--- config.mk ---
export PLATFORM = asap7
export DESIGN_NAME = countdown_timer
export DESIGN_NICKNAME = d
export VERILOG_FILES = /design/src/rtl/timer_pkg.sv /design/src/rtl/dec_n.sv /design/src/rtl/countdown_timer.sv
export SDC_FILE = /design/constraint.sdc
export NUM_CORES = 1
export LEC_CHECK = 0
export ABC_AREA = 1
export BUFFER_PORTS_ARGS = -buffer_cell BUFx2_ASAP7_75t_R
export CAP_MARGIN = 20
export CELL_PAD_IN_SITES_DETAIL_PLACEMENT = 1
export CELL_PAD_IN_SITES_GLOBAL_PLACEMENT = 1
export CORE_ASPECT_RATIO = 1.75
export CORE_MARGIN = 0.75
export CORE_UTILIZATION = 42
export CORNER = WC
export CTS_BUF_LIST = BUFx4_ASAP7_75t_R BUFx8_ASAP7_75t_R BUFx16f_ASAP7_75t_R
export CTS_CLUSTER_SIZE = 28
export DETAILED_ROUTE_END_ITERATION = 7
export HOLD_SLACK_MARGIN = 5.0
export PLACE_DENSITY_LB_ADDON = 0.1
export SLEW_MARGIN = 25
export SYNTH_ARGS = -nofsm -noshare
export SYNTH_HDL_FRONTEND = slang
export SYNTH_HIERARCHICAL = 1
export SYNTH_MINIMUM_KEEP_SIZE = 0
export SYNTH_SLANG_ARGS = --single-unit
--- constraint.sdc ---
# times in ps, capacitances in fF
create_clock -name clk -period 515 [get_ports clk]
set_input_delay 25.75 -clock clk [delete_from_list [all_inputs] [get_ports clk]]
set_output_delay 25.75 -clock clk [all_outputs]
set_load 5 [all_outputs]
--- src/rtl/timer_pkg.sv ---
// Shared types and defaults for the timing/sequencing counter blocks.
package timer_pkg;

  localparam int unsigned DEFAULT_WIDTH = 8;

  typedef enum logic {
    IDLE = 1'b0,
    RUN  = 1'b1
  } state_e;

endpackage : timer_pkg

--- src/rtl/dec_n.sv ---
// Combinational WIDTH-bit decrementer: ripple adder of the operand with all-ones.
// borrow_n is the adder carry-out, high whenever a != 0 (no borrow taken).
module dec_n
  import timer_pkg::*;
#(
  parameter int unsigned WIDTH = DEFAULT_WIDTH
) (
  input  logic [WIDTH-1:0] a,
  output logic [WIDTH-1:0] y,
  output logic             borrow_n
);

  localparam logic [WIDTH-1:0] ONES = '1;

  logic [WIDTH:0] carry;

  // Full-adder chain with b tied to ONES and carry-in of zero.
  always_comb begin
    carry = '0;
    y     = '0;
    for (int unsigned i = 0; i < WIDTH; i++) begin
      y[i]         = a[i] ^ ONES[i] ^ carry[i];
      carry[i + 1] = (a[i] & ONES[i]) | (a[i] & carry[i]) | (ONES[i] & carry[i]);
    end
    borrow_n = carry[WIDTH];
  end

endmodule : dec_n

--- src/rtl/countdown_timer.sv ---
// Loadable down-counter with a one-cycle registered done pulse on expiry.
// Define COUNTDOWN_TIMER_AUTO_RELOAD_EN to reload from the start value and run periodically.
module countdown_timer
  import timer_pkg::*;
#(
  parameter int unsigned WIDTH = DEFAULT_WIDTH
) (
  input  logic             clk,
  input  logic             rst,
  input  logic             load,
  input  logic [WIDTH-1:0] load_val,
  input  logic             en,
  input  logic             abort,
  output logic [WIDTH-1:0] out,
  output logic             busy,
  output logic             done
);

  state_e           state_q, state_d;
  logic [WIDTH-1:0] out_q, out_d;
  logic             done_q, done_d;
  logic [WIDTH-1:0] dec_y;
  logic             dec_nz;
  logic             expire_c;

  dec_n #(.WIDTH(WIDTH)) u_dec (
    .a        (out_q),
    .y        (dec_y),
    .borrow_n (dec_nz)
  );

  // out_q == 1 exactly when the decrement result is zero without a borrow.
  assign expire_c = dec_nz && (dec_y == '0);

`ifdef COUNTDOWN_TIMER_AUTO_RELOAD_EN
  logic [WIDTH-1:0] reload_q, reload_d;

  always_ff @(posedge clk or posedge rst) begin
    if (rst) begin
      reload_q <= '0;
    end else begin
      reload_q <= reload_d;
    end
  end
`endif

  always_ff @(posedge clk or posedge rst) begin
    if (rst) begin
      state_q <= IDLE;
      out_q   <= '0;
      done_q  <= 1'b0;
    end else begin
      state_q <= state_d;
      out_q   <= out_d;
      done_q  <= done_d;
    end
  end

  // Next state: load beats abort beats counting; idle never decrements.
  always_comb begin
    state_d = state_q;
    out_d   = out_q;
    done_d  = 1'b0;
`ifdef COUNTDOWN_TIMER_AUTO_RELOAD_EN
    reload_d = reload_q;
`endif
    if (load) begin
      out_d   = load_val;
      state_d = (load_val != '0) ? RUN : IDLE;
`ifdef COUNTDOWN_TIMER_AUTO_RELOAD_EN
      reload_d = load_val;
`endif
    end else if (abort) begin
      state_d = IDLE;
    end else if ((state_q == RUN) && en) begin
      if (expire_c) begin
        done_d = 1'b1;
`ifdef COUNTDOWN_TIMER_AUTO_RELOAD_EN
        out_d  = reload_q;
`else
        out_d   = dec_y;
        state_d = IDLE;
`endif
      end else begin
        out_d = dec_y;
      end
    end
  end

  assign out  = out_q;
  assign busy = (state_q == RUN);
  assign done = done_q;

endmodule : countdown_timer

==> results.toml, run 1 <==
[timing]
slew_viol_final = 0
rsz0062_at_grt = "no"
fin_worst_skew_ps = 2.001
relSlewSlack = 0.5067
tns_ps = 0
fmax_mhz = 2242
fin_crit_ps = 446.1
tightest_slew_ps = 157.9
final_hold_viol_count = 0
setup_viol = 0
post-route-period-util = 0.8662
holdWs_ps = 12.87

[route]
drt_drc_violations_left = 0
wl_per_cell_um = 1.209
dr.pass1.iters = 2
num_vias = 908
viasPerCell = 4.633
drtAntennaViolNets = 0
drt_iter0_drc = 15
route.m4.wl_um = 6
routed-wl-m3_um = 134
wl_m2_um = 81
routed_wl_um = 237

[yosys]
yosysMostFrequentCell = "INVx1"
synth_area_leaders = "DFFASRHQNx1, NOR2x1, NAND2x1, OAI21x1, INVx1"
syn_area_per_cell_um2 = 0.1239
yosys_register_bits = 10
synth_common_cells = "INVx1, NOR2x1, NAND2x1"
synthDistinctLibCells = 22
synthFlopType = "DFFASRHQNx1"
synth_cells = 108
yosysWarningCount = 33
yosysTopAreaCellShare = 0.2832
syn_area_um2 = 13.38
yosysSeqAreaShare = 0.2832
ys_async_sr_fraction = 1.000
yosys.area.top_type = "DFFASRHQNx1"

[cells_and_area]
fin_util = 0.5499
num_antenna_cells = 0
fillCellCount = 273
nets = 157
final_cells = 196
regArea_um2 = 3.791
final_layout_size_suffix_gt1_frac = 0.3310
syn_to_final_growth_pct = 26.15
multiInputGateArea_um2 = 7.669
design_area_um2 = 16.88

[critical_path]
required_ps = 554
regToRegStartpoint = "out[0]$_DFFE_PP0P_"
ff2ff_path_depth = 11
crit_fanout = 5
r2r-end = "busy$_DFFE_PP0P_"
r2r_slack_ps = 69
cp-start-kind = "flip-flop"
worst-setup-path-type = "flip-flop to flip-flop"
cp_slowest_cell = "DFFASRHQNx1"
path_depth = 11
crit_chain = "INVx1, NOR2x2, NAND3x2, NOR2x1, NAND2x1, OAI21x1, NAND2x2, INVx1, NAND3x1, NOR3x1, OAI21x1"
path_buf_inv = 2
cp.arrival_ps = 485
endpoint_kind = "flip-flop"
cp_slowest_stage_delay_ps = 86
critPathTopFamily = "simple AND/OR/NAND/NOR gates"

[die]
num_rows = 27
start_util = 0.4359
die-area_um2 = 51.71
chipWidth_um = 5.767
die_h_um = 8.967
coreArea_um2 = 30.71
pin_count = 23

[clocking]
cts_setup_buffers = 0
clockBufferDepth = 2
cts-buffers-inserted = 3
clock_tree.root_cell = "BUFx4"
htree_levels = 1
cts_tree = "done"
clock_latency_ps = 67
clk_pin_slew_ps = 22
cts_sinks = 10

[global_routing]
grt_usage = 0.06421
grt_max_degree = 20
grt_pass1_vias = 991
grt_first_pass_wirelength_um = 409
gr-total-overflow = 0

[power_and_ir_drop]
p_sw_uw = 33.56
swShare = 0.4448
power_frac_comb = 0.559
clkPwrFrac = 0.189
p_per_area_mw_per_mm2 = 4469
ir_drop_v = 0.001017
seqPwrFrac = 0.252
p_leak_uw = 0.1380
p_int_uw = 41.76

[run]
cap_viol_max_count = 0

[status]
status = "complete, no violations"

[hold_path]
hold_path_class = "input port to flip-flop"
holdCritStartpoint = "load_val[6]"
min_path_cells = 4
hold_end = "out[6]$_DFFE_PP0P_"

[place]
gp_congestion = 0.4805
place_area_um2 = 16.43
dp_hpwl_um = 194.6
io_buffers = 22
dp_cells = 191
cell type report:
cell class              count  share of cell area
well taps                  54             0.09326
repair buffers             25              0.1079
flip-flops and latches     10              0.2245
multi-input cells          67              0.4542
clock buffers               3             0.01813
tie cells                  10             0.02591
inverters                  27             0.07599
layer usage:
layer,global-route usage,vias to the layer above,part of all wire
M4,0.01143,15,0.025
M1,-,373,-
M5,0.03510,0,0.063
M6,0,0,0
M3,0.1511,29,0.57
M7,0,-,0
M2,0.1116,491,0.34
worst reg2reg max path, stage by stage (launching register included):
cell	delay [ps]
DFFASRHQNx1	86
INVx1	49
NOR2x2	45
NAND3x2	40
NOR2x1	32
NAND2x1	27
OAI21x1	22
NAND2x2	22
INVx1	19
NAND3x1	25
NOR3x1	31
OAI21x1	21
per-stage QoR:
step	power, uW	worst slack (ps)
after floorplan	55.51	32.68
after global placement	61.19	76.84
after detailed placement	61.63	66.82
after CTS	76.17	66.78
after global routing	79.47	38.69
final	75.46	68.89
layout by cell type (no fill, tap or decap), drive strengths merged:
| cell type | Yosys | routed |
|---|---|---|
| AND2 | 1 | 1 |
| AO21 | 6 | 6 |
| AOI21 | 1 | 1 |
| BUF | 3 | 28 |
| DFFASRHQN | 10 | 10 |
| INV | 27 | 27 |
| NAND2 | 18 | 18 |
| NAND3 | 3 | 3 |
| NOR2 | 17 | 17 |
| NOR3 | 2 | 2 |
| OA21 | 2 | 2 |
| OAI21 | 11 | 11 |
| TIEHI | 1 | 10 |
| XNOR2 | 2 | 2 |
| XOR2 | 4 | 4 |
power by group through the flow:
stage          Combinational (uW)  Sequential, uW  Clock (uW)
3_3_place_gp                 41.9            19.3           0
3_5_place_dp                 42.3            19.3           0
4_1_cts                      42.6            19.0        14.5
5_1_grt                      44.6            19.2        15.7
2_1_floorplan                36.3            19.2           0
6_report                     42.2            19.0        14.3
how the worst max path moves through the flow:
stage                        from                to  slack (ps)
2_1_floorplan  out[0]$_DFFE_PP0P_  busy$_DFFE_PP0P_          33
3_3_place_gp   out[0]$_DFFE_PP0P_  busy$_DFFE_PP0P_          77
3_5_place_dp   out[0]$_DFFE_PP0P_  busy$_DFFE_PP0P_          67
4_1_cts        out[0]$_DFFE_PP0P_  busy$_DFFE_PP0P_          67
5_1_grt        out[0]$_DFFE_PP0P_  busy$_DFFE_PP0P_          39
6_report       out[0]$_DFFE_PP0P_  busy$_DFFE_PP0P_          69
cells by family (layout without fill, tap and decap cells):
logic type	after synthesis	after routing	synth area share
and+or+nand+nor	41	41	0.3420
AOI/OAI and AO/OA	20	20	0.1590
DFF	10	10	0.2832
xor gates and xnor gates	6	6	0.07190
other	1	10	0.003268
buffers and inverters	30	55	0.1405
sequential cells by signal, summed over array words and instances, names as in the netlist:
name / flops
busy: 1
done: 1
out: 8
timing repair:
item,CTS,global route
setup endpoints to repair,0,0
hold endpoints to repair,12,0
gates resized for setup,0,0
hold buffers,2,0
Power figures use the tool's default switching activity.
==> run 2, diff against run 1 <==
--- a/config.mk
+++ b/config.mk
@@ -10,7 +10,7 @@
 export CAP_MARGIN = 20
 export CELL_PAD_IN_SITES_DETAIL_PLACEMENT = 1
 export CELL_PAD_IN_SITES_GLOBAL_PLACEMENT = 1
-export CORE_ASPECT_RATIO = 1.75
+export CORE_ASPECT_RATIO = 1.5
 export CORE_MARGIN = 0.75
 export CORE_UTILIZATION = 42
 export CORNER = WC
==> run 2 against run 1 <==
Global-route usage grew 0.25 points; die area shrank 0.60%; core utilization shrank 0.82 points; worst hold slack lost 1.5 ps; register-to-register slack is essentially flat; fmax is essentially flat; setup slack lost 0.43 ps; sequential power is essentially flat; cell count shrank 2.0%; first-iteration DRC count shrank 87%; via count shrank 1.3%; critical path type unchanged; highest routed layer unchanged.
==> results.toml, run 2 (synthesis gave the netlist of run 1 again) <==
[status]
status = "complete, no violations"

[timing]
rsz0062_at_grt = "no"
post-route-period-util = 0.8671
setup_viol = 0
relSlewSlack = 0.5704
fin_crit_ps = 446.5
fin_worst_skew_ps = 2.240
final_hold_viol_count = 0
slew_viol_final = 0
tns_ps = 0
tightest_slew_ps = 137.5
fmax_mhz = 2239

[clocking]
htree_levels = 1
cts_tree = "done"
clock_latency_ps = 68
clockBufferDepth = 2
clk_pin_slew_ps = 22
cts_sinks = 10
cts_setup_buffers = 0
clock_tree.root_cell = "BUFx4"
cts-buffers-inserted = 3

[die]
die-area_um2 = 51.40
chipWidth_um = 6.109
num_rows = 25
die_h_um = 8.414
start_util = 0.4320
coreArea_um2 = 30.98
pin_count = 23

[route]
drt_iter0_drc = 2
route.m4.wl_um = 8
drtAntennaViolNets = 0
num_vias = 896
routed-wl-m3_um = 124
wl_per_cell_um = 1.188
routed_wl_um = 228
dr.pass1.iters = 2
wl_m2_um = 80
viasPerCell = 4.667
drt_drc_violations_left = 0
top_layer_used = "M5"

[place]
dp_cells = 187
gp_congestion = 0.4758
place_area_um2 = 16.33
io_buffers = 22
dp_hpwl_um = 189.6

[critical_path]
cp.arrival_ps = 487
crit_fanout = 5
cp_slowest_cell = "DFFASRHQNx1"
regToRegStartpoint = "out[0]$_DFFE_PP0P_"
worst-setup-path-type = "flip-flop to flip-flop"
required_ps = 556
cp-start-kind = "flip-flop"
cp_slowest_stage_delay_ps = 85
worstSetupStartpoint = "out[0]$_DFFE_PP0P_"
crit_chain = "INVx1, NOR2x2, NAND3x2, NOR2x1, NAND2x1, OAI21x1, NAND2x2, INVx1, NAND3x1, NOR3x1, OAI21x1"
endpoint_kind = "flip-flop"

[cells_and_area]
final_layout_size_suffix_gt1_frac = 0.3310
fillCellCount = 259
num_antenna_cells = 0
final_cell_mix = "INVx1, BUFx2, NOR2x1, NAND2x1, OAI21x1"
final_cells = 192
design_area_um2 = 16.78
syn_to_final_growth_pct = 25.39
nets = 157
largest_reg_flops = 8

[power_and_ir_drop]
power_uw = 75.20
ir_drop_v = 0.001128
p_leak_uw = 0.1385
p_per_area_mw_per_mm2 = 4481

[global_routing]
gr-total-overflow = 0
grt_pass1_vias = 970
grt_first_pass_wirelength_um = 401
grt_usage = 0.06671
grt_max_degree = 20

[hold_path]
hold_path_class = "input port to flip-flop"
holdCritStartpoint = "load_val[0]"

[run]
cap_viol_max_count = 0
run 2: cell count changes in the layout (fill, tap and decap cells not counted):
cell / change
BUFx2: -1
BUFx3: +1
run 2: final timing paths:
| path | to | slack (ps) | cells past startpoint |
|---|---|---|---|
| max | busy$_DFFE_PP0P_ | 68 | 11 |
| min | out[0]$_DFFE_PP0P_ | 11 | 4 |
| max reg2reg | busy$_DFFE_PP0P_ | 68 | 11 |
| min reg2reg | out[6]$_DFFE_PP0P_ | 117 | 3 |
| max in group asynchronous | out[5]$_DFFE_PP0P_ | 469 | 3 |
| min in group asynchronous | done$_DFF_PP0_ | 16 | 3 |
run 2: cell type report:
type | instances | area [um^2] | area share
clock buffers | 3 | 0.3062 | 0.01824
inverters | 27 | 1.283 | 0.07646
multi-input cells | 67 | 7.669 | 0.4570
flip-flops and latches | 10 | 3.791 | 0.2259
well taps | 50 | 1.458 | 0.08688
tie cells | 10 | 0.4374 | 0.02606
repair buffers | 25 | 1.837 | 0.1095
run 2: layer usage:
layer / track usage / up-vias
M1: - / 373
M2: 0.1251 / 477
M3: 0.1393 / 28
M4: 0.01906 / 18
M5: 0.04041 / 0
M6: 0 / 0
M7: 0 / -
run 2: power breakdown:
part / switching [uW] / internal [uW] / total (uW) / leakage [uW]
logic: 26.4 / 15.6 / 42.1 / 0.110
clock network: 6.00 / 8.17 / 14.2 / 0.00495
registers: 0.905 / 18.0 / 19.0 / 0.0235
run 2: per-stage QoR:
step                      hold slack (ps)  setup WS [ps]  utilization
after floorplan                     30.39          32.68            -
after global placement              68.86          75.24       0.5271
after detailed placement            69.57          63.33       0.5271
after CTS                           9.218          65.49       0.5416
after global routing                11.21          40.22       0.5416
final                               11.35          68.46       0.5416
run 2: worst max-delay path: cells and delay by family (launching register included):
kind | cells | cell delay [ps]
flip-flops | 1 | 85
AND/OR/NAND/NOR | 7 | 223
AO/OA/AOI/OAI | 2 | 43
buffers and inverters | 2 | 68
run 2: what timing repair did:
action / in CTS / in global routing
setup endpoints to repair: 0 / 0
hold buffers: 2 / 0
gates resized for setup: 0 / 0
hold endpoints to repair: 12 / 0
==> run 3, diff against run 2 <==
--- a/config.mk
+++ b/config.mk
@@ -12,7 +12,7 @@
 export CELL_PAD_IN_SITES_GLOBAL_PLACEMENT = 1
 export CORE_ASPECT_RATIO = 1.5
 export CORE_MARGIN = 0.75
-export CORE_UTILIZATION = 42
+export CORE_UTILIZATION = 38
 export CORNER = WC
 export CTS_BUF_LIST = BUFx4_ASAP7_75t_R BUFx8_ASAP7_75t_R BUFx16f_ASAP7_75t_R
 export CTS_CLUSTER_SIZE = 28
==> constraint.sdc (replaced) <==
# times in ps, capacitances in fF
create_clock -name clk -period 410 [get_ports clk]
set_input_delay 20.5 -clock clk [delete_from_list [all_inputs] [get_ports clk]]
set_output_delay 20.5 -clock clk [all_outputs]
set_load 5 [all_outputs]
==> run 3 against run 2 <==
Wire length up 6.6%; clock skew is 0.47 ps higher; global-route usage down 0.64 points; highest routed layer unchanged; via count rose by 7.3%; die area is 8.2% higher; core utilization down 1.4 points; fmax up 12%; critical path type unchanged; power rose by 42%; largest cell class unchanged.
==> results.toml, run 3 (synthesis gave the netlist of run 1 again) <==
[place]
gp_congestion = 0.4844
dp_hpwl_um = 201.1
io_buffers = 22
place_area_um2 = 16.81
dp_cells = 193

[power_and_ir_drop]
clkPwrFrac = 0.235
swShare = 0.4186
ir_drop_v = 0.002194
seqPwrFrac = 0.229
p_sw_uw = 44.60
p_per_area_mw_per_mm2 = 5985
p_leak_uw = 0.1546
p_int_uw = 61.80
power_frac_comb = 0.536

[cells_and_area]
final_cells = 204
regArea_um2 = 3.791
final_layout_size_suffix_gt1_frac = 0.4145
fin_util = 0.5277
num_antenna_cells = 0
multiInputGateArea_um2 = 7.669
design_area_um2 = 17.80
largest_reg_flops = 8
fillCellCount = 277
nets = 166
final_common_cell = "BUFx2"
final_cell_mix = "BUFx2, INVx1, NOR2x1, NAND2x1, OAI21x1"
syn_to_final_growth_pct = 33.01

[critical_path]
cp.arrival_ps = 440
crit_chain = "INVx2, INVx6, NAND3x2, NOR2x1, NAND2x1, OAI21x1, NAND2x2, INVx2, NAND3x1, NOR3x1, OAI21x1"
crit_fanout = 3
required_ps = 450
cp_slowest_cell = "DFFASRHQNx1"
path_buf_inv = 3
cp_slowest_stage_delay_ps = 93
endpoint_kind = "flip-flop"
cp-start-kind = "flip-flop"
worst-setup-path-type = "flip-flop to flip-flop"
critPathTopFamily = "simple AND/OR/NAND/NOR gates"

[run]
cap_viol_max_count = 0

[global_routing]
gr-total-overflow = 0
grt_max_degree = 20
grt_pass1_vias = 973
grt_usage = 0.06026
grt_first_pass_wirelength_um = 409

[die]
chipWidth_um = 6.345
coreArea_um2 = 33.74
die_h_um = 8.768
num_rows = 26
pin_count = 23
die-area_um2 = 55.63
start_util = 0.3967

[route]
num_vias = 961
routed_wl_um = 243
drt_iter0_drc = 0
routed-wl-m3_um = 139
wl_m2_um = 86
wl_per_cell_um = 1.191
drtAntennaViolNets = 0
viasPerCell = 4.711
dr.pass1.iters = 1
drt_drc_violations_left = 0
route.m4.wl_um = 4

[timing]
final_hold_viol_count = 0
fmax_mhz = 2500
slew_viol_final = 0
rsz0062_at_grt = "yes"
post-route-period-util = 0.9758
setup_viol = 0
tightest_slew_ps = 133.4
tns_ps = 0
fin_worst_skew_ps = 2.707
fin_crit_ps = 400.1
holdWs_ps = 6.296
relSlewSlack = 0.5830

[hold_path]
hold_path_class = "input port to flip-flop"

[clocking]
cts-resized-gates = 0
cts_tree = "done"
clockBufferDepth = 2
cts-buffers-inserted = 3
htree_levels = 1
clock_latency_ps = 69
cts_sinks = 10
clock_tree.root_cell = "BUFx4"
clk_pin_slew_ps = 24

[status]
status = "complete, no violations"
## run 3: routing by layer
| layer | share of wire | track usage |
|---|---|---|
| M5 | 0.053 | 0.03400 |
| M7 | 0 | 0 |
| M6 | 0 | 0 |
| M2 | 0.35 | 0.1090 |
| M3 | 0.57 | 0.1372 |
| M4 | 0.016 | 0.009745 |
## run 3: area by class of cell
| cell class | instances | share of cell area |
|---|---|---|
| Multi-Input combinational cell | 67 | 0.4308 |
| Inverter | 27 | 0.07944 |
| Sequential cell | 10 | 0.2129 |
| Tap cell | 52 | 0.08518 |
| Tie cell | 10 | 0.02457 |
| Timing Repair Buffer | 34 | 0.1400 |
| Clock buffer | 4 | 0.02703 |
## run 3: final timing paths
path	cells past startpoint	slack, ps	startpoint	to
min reg2reg	3	116	out[6]$_DFFE_PP0P_	out[6]$_DFFE_PP0P_
min in group asynchronous	3	7	rst	out[3]$_DFFE_PP0P_
max reg2reg	11	10	out[3]$_DFFE_PP0P_	busy$_DFFE_PP0P_
min	4	6	load_val[6]	out[6]$_DFFE_PP0P_
max in group asynchronous	3	372	rst	out[1]$_DFFE_PP0P_
max	11	10	out[3]$_DFFE_PP0P_	busy$_DFFE_PP0P_
## run 3: what timing repair did
action / 4_1_cts / 5_1_grt
setup buffers: 0 / 4
hold buffers: 3 / 0
hold endpoints to repair: 13 / 0
endpoints found under the setup margin: 0 / 2
## run 3: worst register-to-register path, delay by kind of cell, from the launching register on
family          cells  stage delay (ps)
simple gates        6              171
compound gates      2               43
buf+inv             3               64
flops               1               93
## run 3: power by group through the flow
stage	Sequential, uW	Combinational (uW)	Clock [uW]
final	24.4	57.1	25.1
after global routing	24.6	60.3	26.5
after CTS	24.4	56.0	25.4
after detailed placement	24.8	55.4	0
after global placement	24.8	54.9	0
after floorplan	24.7	46.0	0
## run 3: metrics by stage
stage	setup slack [ps]	total power, uW
finish	9.942	106.6
global route	-11.49	111.4
CTS	2.886	105.8
detailed placement	4.157	80.28
global placement	11.36	79.67
floorplan	-21.79	70.71
